`src/rtl/biu_constants_pkg.sv`:
```
// Shared types for the bus interface unit arbiter: access sizes, arbiter
// states and grant encodings.
package biu_constants_pkg;

    typedef enum logic [1:0] {
        SZ_BYTE = 2'b00,
        SZ_HALF = 2'b01,
        SZ_WORD = 2'b10
    } biu_size_t;

    typedef enum logic [1:0] {
        IDLE   = 2'b00,
        BUSY_I = 2'b01,
        BUSY_D = 2'b10
    } arb_state_t;

    localparam logic [1:0] GNT_NONE = 2'b00;
    localparam logic [1:0] GNT_I    = 2'b01;
    localparam logic [1:0] GNT_D    = 2'b10;

endpackage

```
`src/rtl/biu_arb_timer.sv`:
```
// Transaction watchdog: 16-bit up-counter cleared on grant, counting while
// busy; expired flags the cycle the count equals TIMEOUT (0 = never).
module biu_arb_timer #(
    parameter int TIMEOUT = 255
) (
    input  logic clk,
    input  logic rstn,
    input  logic clr,
    input  logic en,
    output logic expired
);

    localparam logic [15:0] LIMIT = 16'(TIMEOUT);

    logic [15:0] cnt_q;
    logic [15:0] cnt_d;

    always_comb begin
        cnt_d = cnt_q;
        if (clr) begin
            cnt_d = '0;
        end else if (en && (cnt_q != 16'hFFFF)) begin
            cnt_d = cnt_q + 16'd1;
        end
    end

    always_ff @(posedge clk) begin
        if (!rstn) begin
            cnt_q <= '0;
        end else begin
            cnt_q <= cnt_d;
        end
    end

    assign expired = (TIMEOUT != 0) && en && (cnt_q == LIMIT);

endmodule

```
`src/rtl/biu_arbiter.sv`:
```
// Two-master (instruction/data) arbiter onto one shared memory port.
// Optional ARB_ROUND_ROBIN_EN: ties go to the master not granted last.
//
//   state  | meaning
//   IDLE   | no owner; a pending request is granted on this edge
//   BUSY_I | instruction fetch owns mem_*; waiting for ack/err/timeout
//   BUSY_D | data access owns mem_*; waiting for ack/err/timeout
module biu_arbiter
    import biu_constants_pkg::*;
#(
    parameter int XLEN    = 32,
    parameter int TIMEOUT = 255
) (
    input  logic            clk,
    input  logic            rstn,
    input  logic            imem_req,
    input  logic [XLEN-1:0] imem_adr,
    output logic [XLEN-1:0] imem_q,
    output logic            imem_ack,
    output logic            imem_err,
    input  logic            dmem_req,
    input  logic            dmem_we,
    input  logic [XLEN-1:0] dmem_adr,
    input  logic [XLEN-1:0] dmem_d,
    input  biu_size_t       dmem_size,
    output logic [XLEN-1:0] dmem_q,
    output logic            dmem_ack,
    output logic            dmem_err,
    output logic            mem_req,
    output logic            mem_we,
    output logic [XLEN-1:0] mem_adr,
    output logic [XLEN-1:0] mem_d,
    output biu_size_t       mem_size,
    input  logic [XLEN-1:0] mem_q,
    input  logic            mem_ack,
    input  logic            mem_err,
    output logic [1:0]      arb_gnt
);

    arb_state_t      state_q;
    logic            mem_req_q;
    logic            mem_we_q;
    logic [XLEN-1:0] mem_adr_q;
    logic [XLEN-1:0] mem_d_q;
    biu_size_t       mem_size_q;
    logic [1:0]      gnt_q;

    logic any_req;
    logic pick_d;
    logic busy;
    logic grant;
    logic expired;
    logic done;

    assign any_req = imem_req | dmem_req;
    assign busy    = (state_q != IDLE);
    assign grant   = (state_q == IDLE) && any_req;

`ifdef ARB_ROUND_ROBIN_EN
    logic last_data_q;
    assign pick_d = dmem_req & (~imem_req | ~last_data_q);
`else
    assign pick_d = dmem_req;
`endif

    biu_arb_timer #(.TIMEOUT(TIMEOUT)) u_timer (
        .clk     (clk),
        .rstn    (rstn),
        .clr     (grant),
        .en      (busy),
        .expired (expired)
    );

    assign done = busy & (mem_ack | mem_err | expired);

    always_ff @(posedge clk) begin
        if (!rstn) begin
            state_q    <= IDLE;
            mem_req_q  <= 1'b0;
            mem_we_q   <= 1'b0;
            mem_adr_q  <= '0;
            mem_d_q    <= '0;
            mem_size_q <= SZ_WORD;
            gnt_q      <= GNT_NONE;
`ifdef ARB_ROUND_ROBIN_EN
            last_data_q <= 1'b0;
`endif
        end else begin
            case (state_q)
                IDLE: begin
                    if (any_req) begin
                        mem_req_q <= 1'b1;
                        if (pick_d) begin
                            state_q    <= BUSY_D;
                            gnt_q      <= GNT_D;
                            mem_adr_q  <= dmem_adr;
                            mem_d_q    <= dmem_d;
                            mem_we_q   <= dmem_we;
                            mem_size_q <= dmem_size;
                        end else begin
                            // fetches are word reads; mem_d keeps its last value
                            state_q    <= BUSY_I;
                            gnt_q      <= GNT_I;
                            mem_adr_q  <= imem_adr;
                            mem_we_q   <= 1'b0;
                            mem_size_q <= SZ_WORD;
                        end
`ifdef ARB_ROUND_ROBIN_EN
                        last_data_q <= pick_d;
`endif
                    end
                end
                default: begin
                    if (done) begin
                        state_q   <= IDLE;
                        mem_req_q <= 1'b0;
                        gnt_q     <= GNT_NONE;
                    end
                end
            endcase
        end
    end

    // ack beats a coincident timeout; nothing reaches a requester during reset
    assign imem_ack = rstn & (state_q == BUSY_I) & mem_ack;
    assign imem_err = rstn & (state_q == BUSY_I) & ~mem_ack & (mem_err | expired);
    assign dmem_ack = rstn & (state_q == BUSY_D) & mem_ack;
    assign dmem_err = rstn & (state_q == BUSY_D) & ~mem_ack & (mem_err | expired);

    assign imem_q   = mem_q;
    assign dmem_q   = mem_q;
    assign mem_req  = mem_req_q;
    assign mem_we   = mem_we_q;
    assign mem_adr  = mem_adr_q;
    assign mem_d    = mem_d_q;
    assign mem_size = mem_size_q;
    assign arb_gnt  = gnt_q;

endmodule

```
`config.mk`:
```
export PLATFORM = ihp-sg13g2
export DESIGN_NAME = biu_arbiter
export DESIGN_NICKNAME = d
export VERILOG_FILES = /design/src/rtl/biu_constants_pkg.sv /design/src/rtl/biu_arb_timer.sv /design/src/rtl/biu_arbiter.sv
export SDC_FILE = /design/constraint.sdc
export NUM_CORES = 1
export LEC_CHECK = 0
export ABC_AREA = 1
export BUFFER_PORTS_ARGS = -buffer_cell sg13g2_buf_1
export CORE_UTILIZATION = 30
export CTS_CLUSTER_DIAMETER = 60
export CTS_CLUSTER_SIZE = 7
export DETAILED_ROUTE_END_ITERATION = 10
export PLACE_DENSITY = 0.64
export SLEW_MARGIN = 20
export SYNTH_ARGS = -nofsm -noshare
export SYNTH_HDL_FRONTEND = slang
export SYNTH_SLANG_ARGS = --single-unit
```
`constraint.sdc`:
```
create_clock -name clk -period 1.9 [get_ports clk]
set_input_delay 0.095 -clock clk [delete_from_list [all_inputs] [get_ports clk]]
set_output_delay 0.095 -clock clk [all_outputs]
set_load 0.05 [all_outputs]
```
==> results.cfg, run 1 <==
[outcome]
status = finished with violations
violations = max-fanout violations

[sta]
slew_viol_final = 0
tightest_slew_ns = 0.431
finalHoldViolations = 0
min_period_ns = 1.75
max_freq_mhz = 571
setup_tns_ns = 0
hold_ws_ns = 0.0165
fin_crit_sh_pct = 92.2
slew_headroom_pct = 82.8
final-setup-viol-count = 0
drv_fanout = 1
skew_ns = 0.00758

[synthesis]
synthCells = 540
yosys.area.top_type = dfrbpq_1
syn_area_per_cell_um2 = 14.9
synth_ff_type = dfrbpq_1
yosysWarnings = 1
yosysSeqAreaShare_pct = 52.5
ys_top_cells_by_area = dfrbpq_1, a21oi_1, buf_1, o21ai_1, nor2b_1
synth.top_cell.area_share_pct = 52.5
synth_cell_type_count = 26
yosysMostFrequentCell = a21oi_1
syn_area_um2 = 8030
synthTopCellsByCount = a21oi_1, buf_1, dfrbpq_1
ys_ff_latch = 86

[placement]
dpl_cell_area_um2 = 9690
gp_congestion = 0.561
dp_hpwl_mm = 14.6
port_buffers = 178

[min_path]
hold_path.class = primary input to flip-flop
whs_path_depth = 3
worstHoldStart = dmem_adr[3]
hold-path-endpoint = mem_adr[3]$_SDFFE_PN0P_

[layout]
nNetsFinal = 964
diodes = 0
final_area_um2 = 11200
fin_util_pct = 43.2
drive_above_1_share_pct = 4.79
area_growth_pct = 39.4

[setup_path]
cp_data_arrival_time_ns = 1.66
critPathLaunchType = flip-flop
critical_path_class = flip-flop to primary output
worst_r2r_endpoint = u_timer.cnt_q[5]$_SDFFE_PP0P_
end_kind = primary output
critPathMaxFanout = 3
reg2reg_depth = 11
reg2reg_from = u_timer.cnt_q[1]$_SDFFE_PP0P_
reg2reg_slack_ns = 0.16
critPathRequiredTime_ns = 1.80

[die]
fp-row-count = 42
nWellTaps = 0
fp.dieW_um = 199
coreArea_um2 = 25900
start_util_pct = 31.0
fp.dieH_um = 199
dieArea_um2 = 39500
ios = 275

[clock_tree]
max-clock-path-buffers = 2
cts_root_buf = buf_8
worstSkewPairLatency_ns = 0.30
htree_levels = 4
clk_pin_slew_worst_paths_ns = 0.03
numCtsBuffers = 17
clock_sinks = 86
cts_tree = built

[route]
post_drt_wl_per_cell_um = 22.5
via_per_inst = 4.96
postRouteAntennaNets = 0
post-route-drc-count = 0
route.metal4.wl_um = 285
drt-metal2-wl_mm = 10.5
dr.first_iter.drc_count = 135
dr_wl_metal3_mm = 7.98
wl_mm = 18.8
first_pass_iters = 4
vias = 4145

[pwr]
p_total_mw = 5.34
p_leak_nw = 978
cellPowerDensity_nw_per_um2 = 477
vdd_drop_max_mv = 12.0

[grt]
grt_pass1_wl_mm = 28.4
grt_max_degree = 17
overflow = 0
grt_pass1_vias = 4319
grt_antenna_before_repair = 0
grt_use_total_pct = 6.40

[run]
maxCapViolCount = 0
[area by class of cell]
type                       count  area, µm²
tie                           86        624
clock inverter                10       54.4
clock buffer                  17        749
sequential                    86       4210
fill                        1620      14700
inverter                      50        274
timing repair buffer         278       2450
multi-input combinational    308       2830
[power by group]
part	switching (mW)	internal [mW]
combinational	0.530	0.247
sequential	0.0563	2.65
clock	0.582	1.28
total	1.17	4.17
[how the worst max path moves through the flow]
stage	startpoint	end	slack, ns
2_1_floorplan	u_timer.cnt_q[0]$_SDFFE_PP0P_	dmem_err	0.24
3_3_place_gp	u_timer.cnt_q[0]$_SDFFE_PP0P_	u_timer.cnt_q[7]$_SDFFE_PP0P_	0.23
3_5_place_dp	u_timer.cnt_q[0]$_SDFFE_PP0P_	u_timer.cnt_q[3]$_SDFFE_PP0P_	0.17
4_1_cts	u_timer.cnt_q[0]$_SDFFE_PP0P_	dmem_err	0.06
5_1_grt	u_timer.cnt_q[0]$_SDFFE_PP0P_	u_timer.cnt_q[1]$_SDFFE_PP0P_	-0.04
6_report	u_timer.cnt_q[1]$_SDFFE_PP0P_	dmem_err	0.15
[cell usage in the layout, fill, tap and decap left out, types with 4 or more instances in the layout]
cell	instances
nand2_1	26
nand3_1	17
nor2b_1	33
buf_2	8
xnor2_1	10
nor2_1	20
buf_1	226
o21ai_1	67
a21oi_1	109
dlygate4sd3_1	40
nand2_2	4
dfrbpq_1	85
tiehi	86
inv_1	59
buf_8	4
buf_16	16
[sequential cells by signal, summed over array words and instances, names as in the netlist]
| name | cells |
|---|---|
| mem_we | 1 |
| mem_req | 1 |
| u_timer.cnt_q | 16 |
| mem_adr | 32 |
| mem_d | 32 |
| arb_gnt | 2 |
| mem_size | 2 |
[critical path, stage by stage (launching register included)]
cell	delay, ns
dfrbpq_1	0.21
nand2_2	0.09
nor3_2	0.12
nand4_1	0.19
buf_1	0.13
nor2_1	0.10
a21oi_1	0.11
nand2b_1	0.11
nor4_1	0.12
buf_2	0.19
[stage by stage]
step / setup slack (ns) / instances
2_1_floorplan: 0.241 / 625
3_3_place_gp: 0.234 / 763
3_5_place_dp: 0.173 / 763
4_1_cts: 0.0604 / 828
5_1_grt: -0.0419 / 835
6_report: 0.149 / 835
[logic make-up (layout without fill, tap and decap cells)]
logic type             count (synthesis)  in the layout  synth area share, %
AO/OA/AOI/OAI                        180            180                 20.4
XOR/XNOR                              12             12                 2.17
buffers and inverters                145            355                 12.3
flip-flops                            86             86                 52.5
other                                  1             86               0.0904
AND/OR/NAND/NOR                      116            116                 12.5
[routing by layer]
layer / global-route usage (%) / part of all wire [%] / vias up
Metal5: 0 / 0 / -
Metal1: - / - / 2292
Metal4: 0.146 / 1.5 / 0
Metal3: 9.96 / 43 / 64
Metal2: 16.1 / 56 / 1789
[what timing repair did]
action	4_1_cts	5_1_grt
hold buffers	38	2
hold endpoints to repair	38	2
setup buffers	0	5
setup endpoints to repair	0	16
gates resized for setup	0	6
Note: power is estimated with default switching activity, not from simulation.
==> inputs of run 2 (changes only) <==
--- a/config.mk
+++ b/config.mk
@@ -5,13 +5,13 @@
 export SDC_FILE = /design/constraint.sdc
 export NUM_CORES = 1
 export LEC_CHECK = 0
-export ABC_AREA = 1
+export ABC_AREA = 0
 export BUFFER_PORTS_ARGS = -buffer_cell sg13g2_buf_1
 export CORE_UTILIZATION = 30
 export CTS_CLUSTER_DIAMETER = 60
 export CTS_CLUSTER_SIZE = 7
 export DETAILED_ROUTE_END_ITERATION = 10
-export PLACE_DENSITY = 0.64
+export PLACE_DENSITY = 0.63
 export SLEW_MARGIN = 20
 export SYNTH_ARGS = -nofsm -noshare
 export SYNTH_HDL_FRONTEND = slang
==> run 2 against run 1 <==
Effect of this change: register-to-register slack improved by 0.35 ns; highest routed layer unchanged; first-iteration DRC count fell by 14%; non-clock buffer count fell by 25; worst setup slack better by 0.29 ns; sequential share of layout area grew 0.38 points; the run ends with negative hold slack, max-fanout violations unresolved.
==> results.cfg, run 2 <==
[outcome]
status = finished with violations
violations = negative hold slack, max-fanout violations

[clock_tree]
max-clock-path-buffers = 2
clk_pin_slew_worst_paths_ns = 0.03
htree_levels = 4
numCtsBuffers = 17
cts_root_buf = buf_8
worstSkewPairLatency_ns = 0.30
clock_sinks = 86
cts_tree = built

[route]
via_per_inst = 5.14
post_drt_wl_per_cell_um = 24.3
post-route-drc-count = 0
postRouteAntennaNets = 0
vias = 4103
wl_mm = 19.4
first_pass_iters = 4
dr.first_iter.drc_count = 116

[die]
ios = 275
coreArea_um2 = 27000
nWellTaps = 0
dieArea_um2 = 40500
start_util_pct = 30.8
fp.dieH_um = 201
fp.dieW_um = 201
fp-row-count = 43

[min_path]
hold_path.class = primary input to flip-flop

[pwr]
p_switching_mw = 1.07
power_frac_seq_pct = 51.1
clockPowerShare_pct = 35.9
comb_power_share_pct = 12.9
p_leak_nw = 1060
vdd_drop_max_mv = 4.46
power.internal_mw = 4.09
sw_frac_of_total_pct = 20.8
cellPowerDensity_nw_per_um2 = 466

[sta]
min_period_ns = 1.46
drv_fanout = 1
slew_headroom_pct = 86.9
worst_slack_ns = 0.436
fin_crit_sh_pct = 77.0
rsz0062_at_grt = no
hold_ws_ns = -0.00640
slew_viol_final = 0
skew_ns = 0.00415
setup_tns_ns = 0
final-setup-viol-count = 0
tightest_slew_ns = 0.328
finalHoldViolations = 1
max_freq_mhz = 683

[grt]
grt_antenna_before_repair = 0
grt_pass1_wl_mm = 30.0
overflow = 0
grt_max_degree = 17
grt_pass1_vias = 4542
grt_use_total_pct = 6.55

[layout]
final_cell_mix = buf_1, nor2_1, dfrbpq_1, tiehi, nand2_1
multi_input_area_um2 = 3250
area_growth_pct = 33.4
drive_above_1_share_pct = 3.25
layout_commonest_cell = buf_1
diodes = 0
seqCellArea_um2 = 4210
fillerInstances = 1662
nNetsFinal = 928

[setup_path]
critPathMaxFanout = 7
slowest_stage = dfrbpq_1
end_kind = primary output
critPathLaunchType = flip-flop
max_stage_delay_ns = 0.23
critical_path_class = flip-flop to primary output
critPathRequiredTime_ns = 1.80
path_cells = nor4_1 -> nand4_1 -> nor2b_1 -> nor3_1 -> buf_1
cp_data_arrival_time_ns = 1.37

[synthesis]
yosysWarnings = 1
synth_ff_type = dfrbpq_1
synthTopCellsByCount = nor2_1, dfrbpq_1, buf_1, nand2_1, nor3_1
syn_area_per_cell_um2 = 15.7
yosysMostFrequentCell = nor2_1
ys_top_cells_by_area = dfrbpq_1, mux2_1, nor2_1, buf_1, nand2_1
synthCells = 530
synth_cell_type_count = 30
ys_ff_latch = 86
syn_area_um2 = 8300
yosysSeqAreaShare_pct = 50.7
yosys.area.top_type = dfrbpq_1
synth.top_cell.area_share_pct = 50.7

[placement]
dp_hpwl_mm = 15.0
port_buffers = 178
place_ws_ns = 0.460
gp_congestion = 0.550

[run]
maxCapViolCount = 0
-- run 2: worst max-delay path: cells and delay by family, from the launching register on --
kind,cells,cell delay (ns)
buffers and inverters,1,0.23
flip-flops,1,0.23
AND/OR/NAND/NOR,4,0.61
-- run 2: final cells by class --
type                    count  share of cell area [%]
multi-input cells         338                    29.3
clock inverters            10                   0.491
flip-flops and latches     86                    38.0
inverters                   9                   0.442
tie cells                  86                    5.63
repair buffers            253                    19.3
clock buffers              17                    6.76
-- run 2: path summary, 6_finish.rpt --
check	startpoint	to	slack (ns)	depth (start not counted)
min	dmem_d[10]	mem_d[10]$_SDFFE_PN0P_	-0.006	3
max	u_timer.cnt_q[8]$_SDFFE_PP0P_	imem_err	0.44	5
min reg2reg	mem_d[10]$_SDFFE_PN0P_	mem_d[10]$_SDFFE_PN0P_	0.29	2
max reg2reg	arb_gnt[1]$_SDFFE_PN0P_	mem_adr[7]$_SDFFE_PN0P_	0.51	6
-- run 2: routing by layer --
metal   routed length, µm  track usage [%]  up-vias
Metal1                  -                -     2209
Metal2              10100             15.4     1837
Metal3               9080             11.0       57
Metal4                239            0.199        0
Metal5                  0                0        -
-- run 2: power groups by stage --
stage | sequential (mW) | combinational [mW] | clock, mW
5_1_grt | 2.65 | 0.733 | 1.98
6_report | 2.64 | 0.668 | 1.86
2_1_floorplan | 2.85 | 0.386 | 0
3_3_place_gp | 2.66 | 0.622 | 0
3_5_place_dp | 2.66 | 0.626 | 0
4_1_cts | 2.64 | 0.670 | 1.90
-- run 2: logic make-up (layout without fill, tap and decap cells) --
family                 Yosys count  count (layout)  share of synthesized area, %
other                            1              86                        0.0874
AOI/OAI and AO/OA               49              49                          5.53
DFF                             86              86                          50.7
and+or+nand+nor                248             248                          24.6
buffers and inverters          105             289                          10.0
muxes                           41              41                          8.98
-- run 2: stage by stage --
step	instance area, µm²	utilization [%]	total power, mW	std cells
global route	11100	41.0	5.37	799
floorplan	8920	-	3.24	615
finish	11100	41.0	5.17	799
detailed placement	9740	36.1	3.29	739
CTS	11100	41.0	5.21	799
global placement	9740	36.1	3.28	739
-- run 2: repair_timing --
action | CTS | global route
setup buffers | 0 | 0
resized for setup | 0 | 0
endpoints found under the hold margin | 33 | 0
hold buffers | 33 | 0
==> inputs of run 3 (changes only) <==
--- a/config.mk
+++ b/config.mk
@@ -5,13 +5,13 @@
 export SDC_FILE = /design/constraint.sdc
 export NUM_CORES = 1
 export LEC_CHECK = 0
-export ABC_AREA = 0
+export ABC_AREA = 1
 export BUFFER_PORTS_ARGS = -buffer_cell sg13g2_buf_1
 export CORE_UTILIZATION = 30
 export CTS_CLUSTER_DIAMETER = 60
 export CTS_CLUSTER_SIZE = 7
 export DETAILED_ROUTE_END_ITERATION = 10
-export PLACE_DENSITY = 0.63
+export PLACE_DENSITY = 0.64
 export SLEW_MARGIN = 20
 export SYNTH_ARGS = -nofsm -noshare
 export SYNTH_HDL_FRONTEND = slang
==> constraint.sdc (replaced) <==
create_clock -name clk -period 1.4 [get_ports clk]
set_input_delay 0.07 -clock clk [delete_from_list [all_inputs] [get_ports clk]]
set_output_delay 0.07 -clock clk [all_outputs]
set_load 0.05 [all_outputs]
==> run 3 against run 2 <==
Effect of this change: the run ends with max-fanout violations, negative setup slack unresolved; register-to-register slack got worse by 0.66 ns; non-clock buffer count increased by 82; core utilization increased by 5.6 points; first-iteration DRC count increased by 47%; clock skew decreased by 0.0021 ns; final area increased by 9.0%; clock-buffer cell count increased by 5; worst hold slack improved by 0.021 ns; via count increased by 7.2%; clock power increased by 38%; combinational power increased by 75%; sequential share of layout area decreased by 3.1 points; critical path type unchanged; critical endpoint is now dmem_err; largest cell class unchanged; highest routed layer is now Metal5.
==> results.cfg, run 3 (same netlist as run 1, synthesis figures left out) <==
[pwr]
vdd_drop_max_mv = 19.4
sw_frac_of_total_pct = 21.9
p_total_mw = 7.40
cellPowerDensity_nw_per_um2 = 612
power_frac_seq_pct = 49.5
power.internal_mw = 5.78
comb_power_share_pct = 15.8
p_leak_nw = 948
clockPowerShare_pct = 34.7
p_switching_mw = 1.62

[setup_path]
cp_data_arrival_time_ns = 1.51
critical_path_class = flip-flop to primary output
critPathMaxFanout = 2
critPathRequiredTime_ns = 1.33
critPathLaunchType = flip-flop
end_kind = primary output

[die]
nWellTaps = 0
coreArea_um2 = 25900
fp.dieW_um = 199
fp.dieH_um = 199
dieArea_um2 = 39500
start_util_pct = 31.0
fp-row-count = 42
ios = 275

[placement]
dp_cells = 783
gp_congestion = 0.567
dp_hpwl_mm = 14.7
port_buffers = 178

[layout]
drive_above_1_share_pct = 8.36
diodes = 0
final_cell_mix = buf_1, a21oi_1, tiehi, dfrbpq_1, o21ai_1
layout_commonest_cell = buf_1
layout.cells.non_filler = 897
area_growth_pct = 50.4
nNetsFinal = 1021

[clock_tree]
clock_sinks = 86
htree_levels = 4
numCtsBuffers = 17
max-clock-path-buffers = 2
worstSkewPairLatency_ns = 0.30
cts_tree = built
cts_root_buf = buf_8
clk_pin_slew_worst_paths_ns = 0.03

[outcome]
status = finished with violations
violations = max-fanout violations, negative setup slack

[sta]
max_freq_mhz = 635
rsz0062_at_grt = yes
slew_viol_final = 0
fin_crit_sh_pct = 113
drv_fanout = 1
worst_slack_ns = -0.175
final-setup-viol-count = 18
slew_headroom_pct = 89.6
finalHoldViolations = 0
tightest_slew_ns = 0.262
skew_ns = 0.00208
setup_tns_ns = -2.03
min_period_ns = 1.58

[grt]
grt_use_total_pct = 6.66
grt_max_degree = 17
grt_pass1_wl_mm = 29.6
overflow = 0
grt_pass1_vias = 4453
grt_antenna_before_repair = 0

[route]
first_pass_iters = 4
postRouteAntennaNets = 0
post-route-drc-count = 0
via_per_inst = 4.90
dr.first_iter.drc_count = 170
vias = 4397
wl_mm = 19.6
post_drt_wl_per_cell_um = 21.9

[run]
maxCapViolCount = 0

[min_path]
hold_path.class = primary input to flip-flop
## run 3: changes by cell type in the layout (fill, tap and decap cells not counted), moves of 39 or more
cell	previous run	this run
a21oi_1	38	103
nor3_1	44	2
nor2_1	89	15
inv_1	19	58
mux2_1	40	0
nand2_1	73	18
o21ai_1	7	67
## run 3: per-layer routing
metal	vias to the layer above	GRT usage [%]	wire (µm)
Metal2	1905	17.5	11100
Metal5	-	0	2
Metal3	75	9.79	8000
Metal4	2	0.168	486
Metal1	2415	-	-
## run 3: final timing paths
| check | start | slack (ns) | to | cells past startpoint |
|---|---|---|---|---|
| setup / recovery | u_timer.cnt_q[1]$_SDFFE_PP0P_ | -0.18 | dmem_err | 9 |
| hold / removal | dmem_adr[1] | 0.01 | mem_adr[1]$_SDFFE_PN0P_ | 3 |
| setup reg to reg | u_timer.cnt_q[1]$_SDFFE_PP0P_ | -0.15 | u_timer.cnt_q[7]$_SDFFE_PP0P_ | 14 |
| hold reg to reg | mem_size[1]$_SDFFE_PN1P_ | 0.29 | mem_size[1]$_SDFFE_PN1P_ | 2 |
## run 3: area by class of cell
class	count	area, µm²
clock buffers	22	786
clock inverters	10	54.4
fillers	1537	13800
inverters	50	276
multi-input cells	308	2920
flip-flops and latches	86	4220
tie cells	86	624
repair buffers	335	3200
## run 3: worst max-delay path, cell delays in order, from the launching register on
cell      delay [ns]
dfrbpq_2        0.19
nand2_2         0.06
nor3_2          0.09
nand4_1         0.15
buf_2           0.13
nor2_2          0.07
a21oi_2         0.08
nand2b_1        0.12
nor4_2          0.20
buf_8           0.14
## run 3: through the flow
step                      setup WS (ns)  utilization, %  area, µm²  hold WS [ns]
after floorplan                  -0.182               -       8660         0.169
after global placement         -0.00569            38.2       9900         0.140
after detailed placement        -0.0837            38.2       9900         0.140
after CTS                        -0.179            46.1      11900      0.000163
after global routing             -0.285            46.6      12100        0.0173
final                            -0.175            46.6      12100        0.0149
## run 3: timing repair
item	CTS	global route
hold buffers	64	0
setup endpoints to repair	16	38
hold endpoints to repair	62	0
pin swaps	4	5
resized for setup	10	24
setup buffers	15	6
## run 3: power groups by stage
stage / clock [mW] / sequential (mW) / combinational [mW]
after global placement: 0 / 3.69 / 1.00
after floorplan: 0 / 4.00 / 0.533
after CTS: 2.64 / 3.67 / 1.14
after detailed placement: 0 / 3.69 / 1.01
final: 2.57 / 3.66 / 1.17
after global routing: 2.73 / 3.68 / 1.26
